==> src/rtl/multicycle_alu.sv <==
// Multicycle EX-stage ALU: single-cycle logic/arithmetic ops, iterative one-bit-per-cycle shifts
// behind a start/busy/done handshake.
module multicycle_alu #(
   parameter  int WIDTH = 32,
   localparam int SHW   = $clog2(WIDTH)
) (
   input  logic             clk,
   input  logic             reset,
   input  logic             start,
   input  logic [2:0]       ALUControl,
   input  logic             sral,
   input  logic [WIDTH-1:0] SrcA,
   input  logic [WIDTH-1:0] SrcB,
   output logic [WIDTH-1:0] ALUResult,
   output logic             Zero,
   output logic             busy,
   output logic             done
);

   typedef enum logic {IDLE, SHIFT} state_t;

   state_t           state, state_next;
   logic [WIDTH-1:0] sh_reg, sh_next, result_reg, op_result;
   logic [SHW-1:0]   count, amt;
   logic             left, fill, is_shift, accept, accept_shift, done_reg;

   assign amt          = SrcB[SHW-1:0];
   assign is_shift     = (ALUControl == 3'b001) || (ALUControl == 3'b111);
   assign accept       = start && (state == IDLE);
   assign accept_shift = accept && is_shift && (amt != '0);

   // Shift codes only reach this path with a zero amount, which returns SrcA.
   always_comb begin
      op_result = SrcA;
      case (ALUControl)
         3'b000:  op_result = sral ? (SrcA - SrcB) : (SrcA + SrcB);
         3'b010:  op_result = SrcA & SrcB;
         3'b011:  op_result = SrcA | SrcB;
         3'b100:  op_result = {{(WIDTH-1){1'b0}}, (SrcA < SrcB)};
         3'b101:  op_result = {{(WIDTH-1){1'b0}}, ($signed(SrcA) < $signed(SrcB))};
         3'b110:  op_result = SrcA ^ SrcB;
         default: op_result = SrcA;
      endcase
   end

   assign sh_next = left ? {sh_reg[WIDTH-2:0], 1'b0} : {fill, sh_reg[WIDTH-1:1]};

   always_comb begin
      state_next = state;
      case (state)
         IDLE:    if (accept_shift) state_next = SHIFT;
         SHIFT:   if (count == SHW'(1)) state_next = IDLE;
         default: state_next = IDLE;
      endcase
   end

   always_ff @(posedge clk) begin
      if (reset) state <= IDLE;
      else       state <= state_next;
   end

   always_ff @(posedge clk) begin
      if (reset) begin
         result_reg <= '0;
         done_reg   <= 1'b0;
         sh_reg     <= '0;
         count      <= '0;
         left       <= 1'b0;
         fill       <= 1'b0;
      end else begin
         done_reg <= 1'b0;
         if (state == SHIFT) begin
            sh_reg <= sh_next;
            count  <= count - SHW'(1);
            if (count == SHW'(1)) begin
               result_reg <= sh_next;
               done_reg   <= 1'b1;
            end
         end else if (accept_shift) begin
            sh_reg <= SrcA;
            count  <= amt;
            left   <= (ALUControl == 3'b001);
            fill   <= (ALUControl == 3'b111) && !sral && SrcA[WIDTH-1];
         end else if (accept) begin
            result_reg <= op_result;
            done_reg   <= 1'b1;
         end
      end
   end

   assign ALUResult = result_reg;
   assign Zero      = (result_reg == '0);
   assign busy      = (state == SHIFT);
   assign done      = done_reg;

endmodule

==> config.mk <==
export PLATFORM = asap7
export DESIGN_NAME = multicycle_alu
export DESIGN_NICKNAME = d
export VERILOG_FILES = /design/src/rtl/multicycle_alu.sv
export SDC_FILE = /design/constraint.sdc
export NUM_CORES = 1
export LEC_CHECK = 0
export BUFFER_PORTS_ARGS = -buffer_cell BUFx3_ASAP7_75t_R
export CELL_PAD_IN_SITES_DETAIL_PLACEMENT = 1
export CELL_PAD_IN_SITES_GLOBAL_PLACEMENT = 1
export CORE_ASPECT_RATIO = 0.75
export CORE_MARGIN = 1.2
export CORE_UTILIZATION = 52
export CORNER = BC
export CTS_CLUSTER_DIAMETER = 50
export DETAILED_ROUTE_END_ITERATION = 10
export PLACE_DENSITY_LB_ADDON = 0.1
export REMOVE_ABC_BUFFERS = 1
export SYNTH_ARGS = -nofsm -noshare
export SYNTH_HDL_FRONTEND = slang
export SYNTH_SLANG_ARGS = --single-unit
==> constraint.sdc <==
# times in ps, capacitances in fF
create_clock -name clk -period 930 [get_ports clk]
set_clock_uncertainty 15 [all_clocks]
set_input_delay 186 -clock clk [delete_from_list [all_inputs] [get_ports clk]]
set_output_delay 186 -clock clk [all_outputs]
set_load 10 [all_outputs]
# == After elaboration in Yosys (flattened, before gate mapping) ==
# Cells that the tools add are included.
# totals
regBits,73
latchBits,0
ram_bits,0
romBits,0
inputBits,71
out_inout_bits,35
wordCells,58
memories,0
# op_classes
n_addsub,3
n_mul,0
n_div,0
magnitude_cmp,2
eq_ne,10
shifts,0
n_mux,18
bitwise,4
reduce_logical,14
# op_table
cell,n
32-bit two-way mux,8
32-bit case mux with 6 select lines,1
32-bit < comparator,2
32-bit adder,1
32-bit bitwise AND,1
32-bit logical NOT,1
32-bit bitwise OR,1
32-bit subtractor,1
32-bit bitwise XOR,1
3-bit equality test (second input constant),4
5-bit two-way mux,2
3-bit by 2-bit equality test with 1-bit output (second input constant),2
1-bit two-way mux,6
5-bit by 1-bit equality test with 1-bit output (second input constant),1
1-bit logical AND,5
5-bit nonzero test,1
5-bit by 1-bit subtractor with 5-bit output (second input constant),1
2-bit nonzero test,2
3-bit by 1-bit equality test with 1-bit output (second input constant),1
3-bit logical NOT,1
3-bit AND reduction,1
2-bit by 1-bit inequality test with 1-bit output (second input constant),1
2-bit inequality test (second input constant),1
1-bit case mux with 2 select lines,1
4 further kinds,4

# == Depth between registers and ports, before layout ==
# logic_depth
word_depth,6
ltp_mapped,12
ltp_nobuf,12

# == Worst setup path before layout ==
# OpenSTA, ideal clock, no wires.
# synth_path
kind,in2reg
startpoint,input SrcB[0]
endpoint,"register result_reg[8], in the netlist ALUResult[8]"
setup_ps,10.1
arrival_time_ps,426.7
t_required_ps,904.9
setup_slack_ps,478.2
stages,12
path_buffers,1
cell_sequence,BUFx2 -> AND2x2 -> FAx1 -> INVx1 -> MAJx2 -> AOI211x1 -> OR3x1 -> AO22x1 -> XNOR2x1 -> AO222x2 -> AO21x1 -> OA211x2
# synth_via
elab_chain_cells,6
elab_cells_between_ends,11
classes_between,add/sub (2); eq/ne (1); mux (5); reduce/logical (3)
# synth_rtl
element,line_no,source
from (decl),13,"input logic [WIDTH-1:0] SrcB,"
32-bit adder or 32-bit subtractor (tied branches),36,3'b000: op_result = sral ? (SrcA - SrcB) : (SrcA + SrcB);
32-bit two-way mux,36,
32-bit case mux with 6 select lines,35,case (ALUControl)
32-bit two-way mux,84,end else if (accept) begin
32-bit two-way mux,79,end else if (accept_shift) begin
32-bit two-way mux,72,if (state == SHIFT) begin
to (signal assigned),76,result_reg <= sh_next;
to (signal assigned),85,result_reg <= op_result;
to (decl),23,"logic [WIDTH-1:0] sh_reg, sh_next, result_reg, op_result;"
# Several ways; a longest one is shown, not always the timed one. The select of a mux whose other input is x is not followed.
# A chain may end at the register's enable or synchronous reset.

# == Worst setup path after layout ==
# layout_path
startpoint,input ALUControl[1]
endpoint,"register result_reg[27], in the netlist ALUResult[27]"
# layout_via
elab_chain_cells,6
elab_cells_between_ends,17
classes_between,eq/ne (8); mux (4); reduce/logical (5)
# layout_rtl
element,line_no,source
from (decl),10,"input logic [2:0] ALUControl,"
branches (longest 6 deep; another with 32-bit case mux with 6 select lines),-,
# Several ways; the timed one is not identified. The select of a mux whose other input is x is not followed.

==> impl_metrics.yaml <==
logic_synthesis:
  synthCells: 1452
  synth_fa_ha_area_frac: 0.0440
  synth_area_leader_cell: "DFFHQNx1"
  synth-seq-cells: 73
  synthArstFlopShare: 0
  syn_area_um2: 164
  syn_area_per_cell_um2: 0.113
  synth_comb_area_leader: "compound AO/OA/AOI/OAI gates"
  synth_xor_area_frac: 0.0718
  synthFlopType: "DFFHQNx1"
  synthTopCellsByArea: "DFFHQNx1, AO21x1, AND2x2, OA211x2, BUFx2"
  synth_warnings: 1
  synth_top_area_frac: 0.130
  yosys.area_share.simple: 0.255
  ys_types: 46
  synth_compound_area_frac: 0.401
  synth-seq-area-share: 0.130
drt:
  drt_iter0_drc: 433
  vias: 14400
  ant_nets: 0
  drc: 0
  viasPerCell: 9.25
  dr.pass1.iters: 4
  wl_per_cell_um: 3.19
  routed_wl_um: 4970
floorplan:
  die_h_um: 17.8
  dieArea_um2: 408
  ios: 106
  row_count: 56
  coreArea_um2: 309
  floorplan.initialDensity: 0.531
  dieWidth_um: 22.9
clock_network:
  cts_resized: 0
  clk-insertion-delay-late_ps: 49
  postCtsSetupBuffers: 0
  cts.sinks: 73
  path_clk_slew_ps: 17
  cts-buffers-inserted: 9
  cts_buffer_depth: 2
  root_buffer: "BUFx4"
  h-tree-depth: 3
  ctsHoldBuffers: 0
  cts_tree: "built"
power_and_ir_drop:
  powerDensity_nw_per_um2: 3120
  finalPower_w: 0.000524
  p_leak_nw: 110
  ir_drop_mv: 1.02
final_layout:
  drive_gt1_frac: 0.436
  utilization: 0.543
  final_common_cell: "AO21x1"
  final_cell_mix: "AO21x1, INVx1, AND2x2"
  antennaDiodeCount: 0
  syn2layout_area_growth_pct: 2.37
  fin_nets: 1514
  fin_area_um2: 168
  fillers: 2349
timing:
  relSlewSlack: 0.223
  finalHoldViolations: 0
  fmax_ghz: 1.85
  setup_viol: 0
  fin_crit_ps: 540
  rsz0062_at_grt: "no"
  layout_setup_ws_ps: 390
  setup-tns-final_ps: 0
  worstMarginPinSlew_ps: 249
  finalCritPeriodShare: 0.581
  maxSlewViolCount: 0
grt:
  globalRouteOverflowTotal: 0
  grt_pass1_vias: 12500
  grt_util_all_layers: 0.141
  grt_pass1_wl_um: 7290
  grt_max_degree: 59
setup_path:
  crit_fanout: 35
  critPathKind: "input pin to flop"
  required_ps: 954
  startpoint_type: "input pin"
  endpoint_kind: "flop"
  cp.arrival_ps: 564
placement:
  dp_slack_ps: 342
  portBuffers: 105
  globalplace.congestion: 0.622
  hpwl_um: 3770
  place_area_um2: 167
flow_run:
  maxCapViolations: 0
worst_hold_path:
  hp-class: "flop to flop"
outcome:
  outcome: "finished clean"
critical path: stages:
cell	delay [ps]
BUFx3	29
NAND2x1	52
AND3x1	40
NAND3x1	48
OAI21x1	91
AOI21x1	38
AND5x1	35
OA31x2	20
cells by family after synthesis:
kind of cell               count (synthesis)
adders and majority gates                 54
AOI/OAI and AO/OA                        529
DFF                                       73
and+or+nand+nor                          457
xor gates and xnor gates                  73
buffers and inverters                    266
through the flow:
| step | instances | hold slack [ps] |
|---|---|---|
| floorplan | 1320 | 24.8 |
| global placement | 1542 | 26.5 |
| detailed placement | 1542 | 26.6 |
| CTS | 1557 | 27.3 |
| global route | 1557 | 28.2 |
| finish | 1557 | 27.2 |
synth_stat cells (3+ instances only):
cell	instances
AO211x2	8
XNOR2x2	30
AO222x2	11
OA211x2	84
OA21x2	68
AND4x1	25
AO32x1	14
OA22x2	4
AND2x2	132
AOI21x1	39
OA31x2	14
OA222x2	5
AO221x1	39
AOI22x1	7
NOR2x1	47
OR3x1	35
XNOR2x1	5
NAND2x1	73
AND5x1	7
NOR3x1	10
AO31x2	19
DFFHQNx1	73
BUFx2	112
INVx1	134
AOI221x1	3
OR4x1	10
BUFx4f	6
BUFx3	9
AO22x1	10
BUFx6f	4
OR5x1	3
AND3x1	74
AOI211x1	33
OR2x2	36
OAI21x1	21
MAJx2	52
XOR2x2	37
AO21x1	148
NAND3x1	3
power by group:
group	total [W]	switching (W)	internal (W)
sequential	0.000144	0.00000889	0.000135
clock	0.0000770	0.0000438	0.0000333
combinational	0.000303	0.000165	0.000137
total	0.000524	0.000218	0.000306
routing by layer:
layer / vias up / global-route usage / wire (um)
M1: 5201 / - / -
M2: 8055 / 0.371 / 2020
M3: 1050 / 0.248 / 2100
M4: 90 / 0.0509 / 748
M5: 2 / 0.0217 / 93
M6: 0 / 0 / 3
M7: - / 0 / 0
path summary, 6_finish.rpt:
check / endpoint / depth (start not counted) / slack (ps) / start
worst min register to register: sh_reg[13] / 1 / 27 / sh_reg[13]
worst max register to register: ALUResult[27] / 7 / 510 / busy
worst max-delay path: ALUResult[27] / 8 / 390 / ALUControl[1]
worst min-delay path: sh_reg[13] / 1 / 27 / sh_reg[13]
final cells by class:
cell class / count / area, um2 / area share
multi-input combinational: 1113 / 127 / 0.753
sequential: 73 / 21.3 / 0.127
timing repair buffer: 110 / 9.62 / 0.0572
inverter: 134 / 5.86 / 0.0349
tap: 112 / 3.27 / 0.0194
clock buffer: 13 / 1.34 / 0.00798
clock inverter: 2 / 0.146 / 0.000867
No activity file was read; power rests on OpenSTA's default activity.
